**src/rtl/a1csah_pipe.sv**
```systemverilog
// Pipelined add-one carry-select adder/subtractor. Each stage resolves one N/S-bit slice.
// Latency S cycles; one result per cycle when the consumer keeps out_ready high.
// Backpressure: global stall, in_ready = !out_valid | out_ready, and every stage holds when stalled.
module a1csah_pipe #(
    parameter int N = 32,
    parameter int M = 4,
    parameter int S = 2
) (
    input  logic         clk,
    input  logic         rst_n,
    input  logic         in_valid,
    output logic         in_ready,
    input  logic [N-1:0] a,
    input  logic [N-1:0] b,
    input  logic         cin,
    input  logic         sub,
    output logic         out_valid,
    input  logic         out_ready,
    output logic [N-1:0] s,
    output logic         cout,
    output logic         gen,
    output logic         prop,
    output logic         ovf
);

    localparam int W  = N / S;   // bits per stage slice
    localparam int NB = W / M;   // carry-select blocks per slice

    logic         adv;
    logic [N-1:0] bx;
    logic         c0;

    // Subtraction is a + ~b + 1; the effective operand travels down the pipe.
    always_comb begin
        bx = sub ? ~b : b;
        c0 = sub ? 1'b1 : cin;
    end

    assign adv      = !out_valid || out_ready;
    assign in_ready = adv;

    for (genvar k = 0; k < S; k++) begin : g_stg
        localparam int LO = k * W;   // lowest global bit of this slice
        localparam int BW = N - LO;  // effective-B bits still undelivered at entry

        logic          v_in;
        logic          c_in;
        logic          g_in;
        logic          p_in;
        logic [N-1:0]  w_in;   // low bits: finished sums, upper bits: operand A
        logic [BW-1:0] b_in;   // bit 0 is global bit LO

        if (k == 0) begin : g_src
            // Neutral group seed: gen=0, prop=1 leaves the first slice's terms unchanged.
            assign v_in = in_valid;
            assign c_in = c0;
            assign g_in = 1'b0;
            assign p_in = 1'b1;
            assign w_in = a;
            assign b_in = bx;
        end else begin : g_src
            assign v_in = g_stg[k-1].v_q;
            assign c_in = g_stg[k-1].c_q;
            assign g_in = g_stg[k-1].g_q;
            assign p_in = g_stg[k-1].p_q;
            assign w_in = g_stg[k-1].w_q;
            assign b_in = g_stg[k-1].g_bx.bx_q;
        end

        logic [W-1:0] sl_sum;
        logic         sl_c;
        logic         sl_g;
        logic         sl_p;
        logic [M:0]   blk_sum0;
        logic [M-1:0] blk_sum1;
        logic [M-1:0] blk_a;
        logic [M-1:0] blk_b;
        logic         blk_g;
        logic         blk_p;
        logic [N-1:0] w_d;

        // Slice adder: each block precomputes a+b and a+b+1, the rippling block carry picks one.
        always_comb begin
            sl_sum   = '0;
            sl_c     = c_in;
            sl_g     = 1'b0;
            sl_p     = 1'b1;
            blk_sum0 = '0;
            blk_sum1 = '0;
            blk_a    = '0;
            blk_b    = '0;
            blk_g    = 1'b0;
            blk_p    = 1'b0;
            for (int j = 0; j < NB; j++) begin
                blk_a    = w_in[LO + j*M +: M];
                blk_b    = b_in[j*M +: M];
                blk_sum0 = {1'b0, blk_a} + {1'b0, blk_b};
                blk_g    = blk_sum0[M];
                blk_p    = &(blk_a ^ blk_b);
                blk_sum1 = blk_sum0[M-1:0] + M'(1);
                sl_sum[j*M +: M] = sl_c ? blk_sum1 : blk_sum0[M-1:0];
                sl_c     = blk_g | (blk_p & sl_c);
                sl_g     = blk_g | (blk_p & sl_g);
                sl_p     = blk_p & sl_p;
            end
        end

        // Splice the new slice into the word; lower slices ride along as the skew delay.
        always_comb begin
            w_d           = w_in;
            w_d[LO +: W]  = sl_sum;
        end

        logic         v_q;
        logic         c_q;
        logic         g_q;
        logic         p_q;
        logic [N-1:0] w_q;

        // Stage register: valid moves on every advance, data only when a real operand arrives.
        always_ff @(posedge clk or negedge rst_n) begin
            if (!rst_n) begin
                v_q <= 1'b0;
                c_q <= 1'b0;
                g_q <= 1'b0;
                p_q <= 1'b0;
                w_q <= '0;
            end else if (adv) begin
                v_q <= v_in;
                if (v_in) begin
                    c_q <= sl_c;
                    g_q <= sl_g | (sl_p & g_in);
                    p_q <= sl_p & p_in;
                    w_q <= w_d;
                end
            end
        end

        if (k < S - 1) begin : g_bx
            logic [BW-W-1:0] bx_q;

            // Effective B for the slices not yet summed.
            always_ff @(posedge clk or negedge rst_n) begin
                if (!rst_n) begin
                    bx_q <= '0;
                end else if (adv && v_in) begin
                    bx_q <= b_in[BW-1:W];
                end
            end
        end else begin : g_ovf
            logic ovf_q;

            // Carry into the MSB is a^b^sum there; overflow is that carry against carry out.
            always_ff @(posedge clk or negedge rst_n) begin
                if (!rst_n) begin
                    ovf_q <= 1'b0;
                end else if (adv && v_in) begin
                    ovf_q <= w_in[N-1] ^ b_in[BW-1] ^ sl_sum[W-1] ^ sl_c;
                end
            end
        end
    end

    assign out_valid = g_stg[S-1].v_q;
    assign s         = g_stg[S-1].w_q;
    assign cout      = g_stg[S-1].c_q;
    assign gen       = g_stg[S-1].g_q;
    assign prop      = g_stg[S-1].p_q;
    assign ovf       = g_stg[S-1].g_ovf.ovf_q;

endmodule

```
**config.mk**
```make
export PLATFORM = ihp-sg13g2
export DESIGN_NAME = a1csah_pipe
export DESIGN_NICKNAME = d
export VERILOG_FILES = /design/src/rtl/a1csah_pipe.sv
export SDC_FILE = /design/constraint.sdc
export NUM_CORES = 1
export LEC_CHECK = 0
export BUFFER_PORTS_ARGS = -buffer_cell sg13g2_buf_2
export CORE_MARGIN = 30
export CORE_UTILIZATION = 52
export CTS_CLUSTER_DIAMETER = 60
export DETAILED_ROUTE_END_ITERATION = 10
export MAX_ROUTING_LAYER = Metal4
export PLACE_DENSITY = 0.8
export SYNTH_ARGS = -nofsm -noshare
export SYNTH_HDL_FRONTEND = slang
export SYNTH_SLANG_ARGS = --single-unit
```
**constraint.sdc**
```tcl
create_clock -name clk -period 1.8 [get_ports clk]
set_input_delay 0.36 -clock clk [delete_from_list [all_inputs] [get_ports clk]]
set_output_delay 0.36 -clock clk [all_outputs]
set_load 0.02 [all_outputs]
```
==> metrics.txt, run 1 <==
ys flop type=dfrbpq_1; CP max-delay cell=dfrbpq_1; final hold slack=about 0.25 ns; htree depth=4; Max-slew headroom=88.88%; routed via count=roughly 5.3k; clock insertion delay at the later pin of the skew report=~0.3 ns; GR Util All Layers=under 10%; Buffers & Inverters on Critical Path=9; DR DRC count=0; final net count=between 900 and 1k; Clock power frac=approximately 25%; Worst R2R Setup Slack=-0.03 ns; Gate power share=between 20% and 30%; max incr delay on CP=about 0.20 ns; top cell type by total area after synthesis=dfrbpq_1; Reg2Reg Depth=15; hpwl dp=between 15,000 and 20,000 um; total power=just under 8000 uW; Max clock buf depth=2; Tap Cells=0; Placeable Area=between 15,000 and 20,000 um2; FP Rows=37; Worst Tran Pin Value=about 0.28 ns; Hold Crit Start=a[28]; Final Hold Vio Count=0; CP arrival=between 2 and 2.5 ns; Hold Path Sink=g_stg[0].w_q[28]; Critical Path, Cell by Cell=xor2_1 > nand4_1 > buf_2 > nor4_2 > buf_1 > buf_1 > buf_1 > buf_1 > buf_1 > buf_1 > buf_1 > buf_1 > nand4_1 > nand3_1 > mux2_1; number of fill cells=966; CP endpoint kind=flop; I/O Pins=between 100 and 150; final worst slack=-0.03357 ns; CP startpoint kind=flop; Layout area overhead=23.94%; first-pass GRT wire length=33,130 um; switching power=around 2000 uW; Fmax achieved=~0.55 GHz; PD cells=604.5 nW/um2; fin. max-slew vios=0; syn_area_per_cell=15.72 um2; CTS Buf Count=17; post-route ant nets=0; Int Pwr=around 5800 uW; Max Cap Viol=0; distinct cell type count after synthesis=36; WS Path Type=flop to flop; hold depth=2; final core utilization=65.19%; CP dominant cell by count=buf_1; CTS sink cnt=a little under 90; origin of the critical flop-to-flop path=g_stg[0].g_bx.bx_q[6]; Post-Syn Area=10,350 um2; grt ovf=0; Initial Util=52.60%; Switching Share=about a quarter; Vias/cell=~6; Final min period=1.834 ns; Worst Skew=around 0.0085 ns; pre-CTS setup slack=-0.1247 ns; pins over their fanout limit=1; post-synthesis cell count=~660; Hold/Removal Path Class=primary input to flop; CTS root buf=buf_8; CP Data Required Time=1.98 ns; number of global-route vias before repair=about 5.1k; failing checks=fanout limit, setup timing; Worst-path clk slew=around 0.030 ns; Die Width=201.1 um; Initial DRT Pass Iterations=4; Synth area leaders=dfrbpq_1 42%, xnor2_1 7.7%, o21ai_1 7.7%; VDD IR-drop max=7711 uV; yosys warns=1; leakage=0.5211 uW; Final period util=101.9%; final setup fails=1; power share of the sequential group=between 40% and 50%; initial antenna violation count=0; CTS tree=built; Routability Congestion=about 0.66; crit-path max FO=2; Synth Register Bits=89; Syn Nets=around 730; Worst R2R End=gen; Setup TNS=-0.03357 ns; die height=201.1 um; DRT iter0 DRCs=slightly above 300; die area=slightly above 40,000 um2; outcome=finished with violations; share of cells above drive strength 1=between 10% and 20%; port bufs=between 100 and 150; Yosys top cell area share=roughly 42%; routed len/inst=between 20 and 25 um; drt total wl=21,870 um; register area share after synthesis=between 40% and 50%; antenna cells=0; pin count of the biggest net entering global routing=17; CP top delay family=buffers and inverters
layer usage:
| metal | up-vias | global-route usage, % | wire length (um) |
|---|---|---|---|
| Metal1 | 2781 | - | - |
| Metal2 | 2375 | 19.33 | 12250 |
| Metal3 | 153 | 10.20 | 8809 |
| Metal4 | 0 | 0 | 811 |
| Metal5 | - | - | 0 |
layout by cell type (no fill, tap or decap):
master | synthesis | routed
buf_1 | 28 | 127
buf_2 | 9 | 119
o21ai_1 | 88 | 88
dfrbpq_1 | 89 | 85
nand2_1 | 76 | 75
xnor2_1 | 55 | 55
xor2_1 | 37 | 37
inv_1 | 29 | 36
a21oi_1 | 37 | 36
mux2_1 | 35 | 35
nor2_1 | 27 | 26
a21o_1 | 20 | 20
nand3_1 | 18 | 18
buf_16 | 1 | 16
nor2b_1 | 15 | 15
nand2b_1 | 12 | 12
a221oi_1 | 9 | 9
nor3_1 | 10 | 9
a22oi_1 | 9 | 9
or2_1 | 8 | 8
and2_1 | 7 | 7
or3_1 | 6 | 6
nand4_1 | 6 | 6
and3_1 | 5 | 5
nor4_2 | 3 | 4
dfrbpq_2 | 0 | 4
nand3b_1 | 3 | 3
and4_1 | 3 | 3
buf_8 | 1 | 3
nor3_2 | 1 | 2
nand2_2 | 1 | 2
a21oi_2 | 1 | 2
nor4_1 | 3 | 2
inv_2 | 1 | 1
or2_2 | 1 | 1
nor2_2 | 0 | 1
or4_2 | 1 | 1
cell families (layout without fill, tap and decap cells):
logic type             Yosys count  count (layout)  share of synthesized area [%]
multiplexers                    35              35                          6.138
AND/OR/NAND/NOR                206             206                          17.61
buffers and inverters           72             302                          5.437
AO/OA/AOI/OAI                  164             164                          15.76
XOR/XNOR                        92              92                          12.91
flip-flops                      89              89                          42.14
per-stage QoR:
step | area [um2] | instances
3_5_place_dp | 11840 | 843
5_1_grt | 12820 | 888
4_1_cts | 12630 | 867
6_report | 12820 | 888
3_3_place_gp | 11840 | 843
2_1_floorplan | 10350 | 658
area by class of cell:
cell class	instances	area, um2	area share [%]
multi-input combinational	497	5454	42.54
sequential	89	4367	34.06
timing repair buffer	248	2048	15.98
clock buffer	17	749.3	5.844
inverter	30	165.1	1.288
clock inverter	7	38.10	0.2972
synthesized netlist by cell type, drive strengths merged, types with 7 or more instances:
cell type and number:
inv 30, nor3 11, or2 9, nand2 77, o21ai 88, a22oi 9
xnor2 55, nand2b 12, mux2 35, nor2b 15, dfrbpq 89, a21oi 38
and2 7, buf 42, nor2 27, a221oi 9, a21o 20, xor2 37
nand3 18
how the worst max path moves through the flow:
stage | end | startpoint | depth (start not counted) | slack [ns]
4_1_cts | ovf | g_stg[0].w_q[24] | 10 | 0.08
6_report | gen | g_stg[0].g_bx.bx_q[6] | 15 | -0.03
3_3_place_gp | g_stg[0].w_q[13] | a[4] | 12 | -0.05
3_5_place_dp | g_stg[0].w_q[13] | a[4] | 12 | -0.12
5_1_grt | gen | g_stg[0].w_q[21] | 15 | -0.18
2_1_floorplan | g_stg[0].w_q[13] | a[4] | 11 | 0.002
power groups by stage:
stage                     clock network (uW)  registers [uW]  logic, uW
final                                   1950            3720       2090
after global placement                     0            3720       1960
after floorplan                            0            3880       1110
after CTS                               1990            3720       2030
after detailed placement                   0            3740       2020
after global routing                    2060            3770       2280
worst register-to-register path: stages (launching register included):
cell      delay [ns]
dfrbpq_1        0.20
xor2_1          0.15
nand4_1         0.13
buf_2           0.12
nor4_2          0.20
buf_1           0.11
buf_1           0.07
buf_1           0.07
buf_1           0.07
buf_1           0.07
buf_1           0.07
buf_1           0.08
buf_1           0.08
nand4_1         0.12
nand3_1         0.07
mux2_1          0.10
what timing repair did:
action | in CTS | in global routing
resized for setup | 0 | 11
setup buffers | 0 | 21
hold buffers | 0 | 0
setup endpoints to repair | 0 | 3
(Power assumes the default switching activity.)
==> run 2: changes to the inputs <==
- ABC_AREA: unset -> 1
- CORE_UTILIZATION: 52 -> 51
- PLACE_DENSITY: 0.8 -> 0.79
==> metrics.txt, run 2 <==
DP Area=about 10,000 um2; WL Metal2=just over 10,000 um; CP Data Required Time=~2.0 ns; Vias/cell=approximately 5.6; drt total wl=18,750 um; grt ovf=0; antenna cells=0; hpwl dp=between 15,000 and 20,000 um; CP startpoint kind=flop; GR Util All Layers=9.215%; compound-gate portion of the synthesized area=a little under a tenth; power share of the sequential group=between 50 and 60%; CP endpoint kind=flop; Int Pwr=4918 uW; Layout area overhead=17.02%; pins over their fanout limit=1; CP arrival=1.76 ns; Initial DRT Pass Iterations=4; die area=between 30,000 and 40,000 um2; outcome=finished with violations; htree depth=4; setup bufs post-CTS=0; Final min period=~1.5 ns; origin of the critical flop-to-flop path=g_stg[0].w_q[17]; PD cells=about 600 nW/um2; Final period util=85.14%; CTS Buf Count=17; top-count cell post-synth=nand2_1; hold_buf cts=0; Worst Skew=0.004994 ns; final net count=slightly above 800; CTS root buf=buf_4; Initial Util=approximately 52%; number of fill cells=~960; Metal3 routed wirelength=slightly above 8000 um; die height=195.1 um; Routability Congestion=between 0.6 and 0.7; RSZ-0062 raised after global routing=false; failing checks=fanout limit; top cell type by total area after synthesis=dfrbpq_1; pre-CTS setup slack=-0.01653 ns; post-route ant nets=0; Post-Syn Area=9306 um2; register area share after synthesis=~47%; CTS sink cnt=between 80 and 90; post-synthesis cell count=~600; Switching Share=around a quarter; total power=approximately 6700 uW; WS Path Type=flop to flop; port bufs=between 100 and 150; routed via count=4,256; number of global-route vias before repair=about 4.5k; pin count of the biggest net entering global routing=17; I/O Pins=roughly 110; Max-slew headroom=roughly 88%; fin. max-slew vios=0; crit path from=g_stg[0].w_q[17]; Final Hold Vio Count=0; Gate power share=27.5%; post-synthesis mux area share=approximately 4.7%; Clock power frac=between 10% and 20%; yosys warns=1; Yosys top cell area share=around 47%; switching power=1755 uW; largest family of logic cells by synthesized area=simple AND/OR/NAND/NOR gates; CTS resizes=0; ys flop type=dfrbpq_1; FP Rows=35; Die Width=195.1 um; share of cells above drive strength 1=19.35%; Worst-path clk slew=about 0.04 ns; final setup fails=0; Worst Tran Pin Value=roughly 0.30 ns; first-pass GRT wire length=~29,000 um; most frequent cells in the layout=109 x buf_2, 103 x nand2_1, 89 x dfrbpq_1; Hold/Removal Path Class=primary input to flop; Synth Register Bits=just under 90; Syn Nets=about 670; Hold Crit Start=a[19]; Synth top cells by count=103 x nand2_1, 89 x dfrbpq_1, 65 x inv_1, 53 x xnor2_1, 50 x o21ai_1; CTS tree=built; crit-path max FO=6; wire length on Metal4=342 um; xor and xnor area share after synthesis=a little over an eighth; Max clock buf depth=2; Fmax achieved=about 0.65 GHz; Tap Cells=0; DR DRC count=0; routed len/inst=roughly 25 um; initial antenna violation count=0; final worst slack=around 0.27 ns; clock insertion delay at the later pin of the skew report=~0.34 ns; Max Cap Viol=0; Synth area leaders=dfrbpq_1 47%, xnor2_1 8.3%, nand2_1 8.0%; most common cell after layout, fill and taps aside=buf_2; final instance area=between 10,000 and 15,000 um2; syn_area_per_cell=about 15 um2; distinct cell type count after synthesis=29; DRT iter0 DRCs=between 150 and 200; simple-gate portion of the synthesized area=19.61%; Placeable Area=~18,000 um2; VDD IR-drop max=around 8300 uV; leakage=0.4929 uW
-- run 2: worst paths after layout --
| kind | end | slack, ns | cells after the start |
|---|---|---|---|
| max | ovf | 0.27 | 16 |
| min | g_stg[0].w_q[19] | 0.20 | 3 |
| max reg2reg | ovf | 0.27 | 16 |
| min reg2reg | s[6] | 0.29 | 2 |
| max in group asynchronous | g_stg[0].g_bx.bx_q[10] | 1.01 | 3 |
| min in group asynchronous | g_stg[0].g_bx.bx_q[0] | 0.27 | 1 |
-- run 2: cells by family after synthesis --
group,Yosys count
AO/OA/AOI/OAI,93
XOR/XNOR,84
buffers and inverters,86
flip-flops,89
multiplexers,24
AND/OR/NAND/NOR,225
-- run 2: metrics by stage --
stage / hold WS, ns / util, % / TNS, ns / instances
3_5_place_dp: 0.2802 / 58.83 / -0.02011 / 741
5_1_grt: 0.1785 / 61.24 / 0 / 765
6_report: 0.2007 / 61.24 / 0 / 765
4_1_cts: 0.1924 / 61.24 / 0 / 765
2_1_floorplan: 0.2672 / - / 0 / 601
3_3_place_gp: 0.2777 / 58.83 / 0 / 741
-- run 2: power groups by stage --
stage	registers [uW]	logic, uW	clock network [uW]
floorplan	3840	1020	0
global placement	3670	1800	0
detailed placement	3700	1860	0
CTS	3670	1870	1190
global route	3710	2050	1260
finish	3660	1840	1170
-- run 2: cell type report --
class / instances / area [um2] / area share, %
inverter: 66 / 364.7 / 3.349
timing repair buffer: 160 / 1392 / 12.78
sequential: 89 / 4360 / 40.04
clock buffer: 17 / 391.9 / 3.599
clock inverter: 7 / 38.10 / 0.3499
multi-input combinational: 426 / 4344 / 39.89
-- run 2: critical path: stages (launching register included) --
cell and delay (ns):
dfrbpq_1 0.18, inv_1 0.06, nand2b_1 0.10, nand3_1 0.08, nand2_1 0.09, nand2_1 0.06, nand3_1 0.17, nand2_2 0.08
nand2_2 0.08, nand2_2 0.05, nand2_2 0.09, nand2_1 0.07, nand2_1 0.09, nand2_1 0.06, nand3_1 0.08, nand3_1 0.05
nand2_1 0.04
-- run 2: routing by layer --
metal	track usage [%]	vias to the layer above	share of wire (%)
Metal1	-	2305	-
Metal4	0.02284	0	1.8
Metal3	10.70	79	44
Metal5	-	-	0
Metal2	16.50	1872	54
==> run 3: changes to the inputs <==
- clock period: 1.8 -> 1.3 ns (I/O delays scaled with it)
==> metrics.txt, run 3 (synthesized netlist as in run 2, its figures left out) <==
outcome=finished with violations; failing checks=fanout limit, setup timing; routed len/inst=24.34 um; Worst-path clk slew=0.04 ns; PD cells=approximately 810 nW/um2; CP arrival=roughly 1.8 ns; first-pass GRT wire length=roughly 33,000 um; Die Width=between 150 and 200 um; final setup fails=14; origin of the critical flop-to-flop path=g_stg[0].w_q[16]; Placeable Area=approximately 18,000 um2; Reg2Reg Depth=15; CTS Buf Count=17; Max-slew headroom=between 90 and 100%; Final period util=117.6%; CTS root buf=buf_4; Max clock buf depth=2; CTS sink cnt=89; Worst Skew=approximately 0.014 ns; Initial DRT Pass Iterations=5; die area=between 30,000 and 40,000 um2; pin count of the biggest net entering global routing=17; post-route ant nets=0; CP endpoint kind=flop; total power=approximately 10000 uW; leakage=about 0.43 uW; VDD IR-drop max=around 32,000 uV; crit-path max FO=4; RSZ-0062 raised after global routing=true; crit path from=g_stg[0].w_q[16]; Initial Util=between 50% and 60%; Max Cap Viol=0; DP Area=roughly 11,000 um2; routed via count=between 5k and 6k; I/O Pins=108; Hold/Removal Path Class=primary input to flop; number of global-route vias before repair=about 5k; Hold Path Sink=g_stg[0].w_q[26]; final instance area=12,370 um2; most common cell after layout, fill and taps aside=buf_1; most frequent cells in the layout=176 x buf_1, 125 x buf_2, 82 x dfrbpq_1; antenna cells=0; Hold Crit Start=a[26]; final net count=982; Vias/cell=approximately 5.5; pins over their fanout limit=1; hpwl dp=between 15,000 and 20,000 um; WS Path Type=flop to flop; FP Rows=35; Worst Tran Pin Value=between 0.2 and 0.25 ns; Tap Cells=0; die height=roughly 200 um; CP startpoint kind=flop; CP Data Required Time=between 1.5 and 2 ns; DR DRC count=0; Worst R2R End=s[29]; port bufs=107; htree depth=4; Final min period=about 1.5 ns; DRT iter0 DRCs=369; share of cells above drive strength 1=around 25%; Fmax achieved=0.6539 GHz; CTS tree=built; GR Util All Layers=between 10% and 20%; pre-CTS setup slack=-0.3696 ns; fin. max-slew vios=0; hold depth=3; final worst slack=-0.2294 ns; Worst R2R Setup Slack=-0.23 ns; Final Hold Vio Count=0; grt ovf=0; Layout area overhead=32.89%; Routability Congestion=0.6735; final core utilization=a little over two thirds; drt total wl=approximately 22,000 um; clock insertion delay at the later pin of the skew report=~0.35 ns; initial antenna violation count=0; hold_buf cts=0
[run 3: cell types whose count changed in the layout (fill, tap and decap cells not counted), moves of 7 or more]
cell	previous run	this run
buf_1	49	176
nand2_2	12	34
buf_2	109	125
dfrbpq_1	89	82
dfrbpq_2	0	7
nand2_1	103	81
[run 3: timing repair]
item,in CTS,in global routing
pin swaps,18,32
setup buffers,35,34
endpoints found under the setup margin,14,31
gates resized for setup,17,45
[run 3: report_power, final]
part | total (uW) | internal [uW] | switching (uW)
Combinational | 3210 | 1470 | 1740
Clock | 1660 | 945 | 715
Sequential | 5090 | 4780 | 309
Total | 9960 | 7190 | 2770
[run 3: stage by stage]
step,std cells,setup TNS [ns],hold WS [ns]
after detailed placement,842,-6.565,0.2822
after global routing,917,-3.046,0.05892
after CTS,897,-0.2231,0.08565
final,917,-1.708,0.09585
after floorplan,601,-1.226,0.2672
after global placement,842,-4.493,0.2787
[run 3: area by class of cell]
class,count,area (um2)
multi-input combinational,426,4514
sequential,89,4373
timing repair buffer,312,2674
clock inverter,7,38.10
fill,814,5414
inverter,66,375.6
clock buffer,17,391.9
[run 3: per-layer routing]
layer	track usage, %	up-vias	wire [um]
Metal1	-	2609	-
Metal2	19.68	2290	12040
Metal3	10.82	169	8984
Metal4	0.4568	0	1302
Metal5	-	-	0
[run 3: worst max-delay path, stage by stage, from the launching register on]
cell      delay (ns)
dfrbpq_1        0.22
xor2_1          0.16
nand2_2         0.09
nor2_2          0.10
nand2_2         0.09
nand3_1         0.08
nand2_2         0.07
nand2_2         0.05
nand2_2         0.06
nand2_2         0.06
buf_1           0.10
buf_8           0.08
nand2_1         0.06
nand2_1         0.05
xnor2_1         0.09
a21oi_1         0.06
[run 3: worst max path at each step]
stage                                   to  cells past startpoint
final                                s[29]                     15
after CTS                            s[29]                     14
after global placement        g_stg[0].p_q                      9
after global routing                 s[29]                     15
after floorplan           g_stg[0].w_q[15]                     14
after detailed placement   g_stg[0].w_q[7]                     15
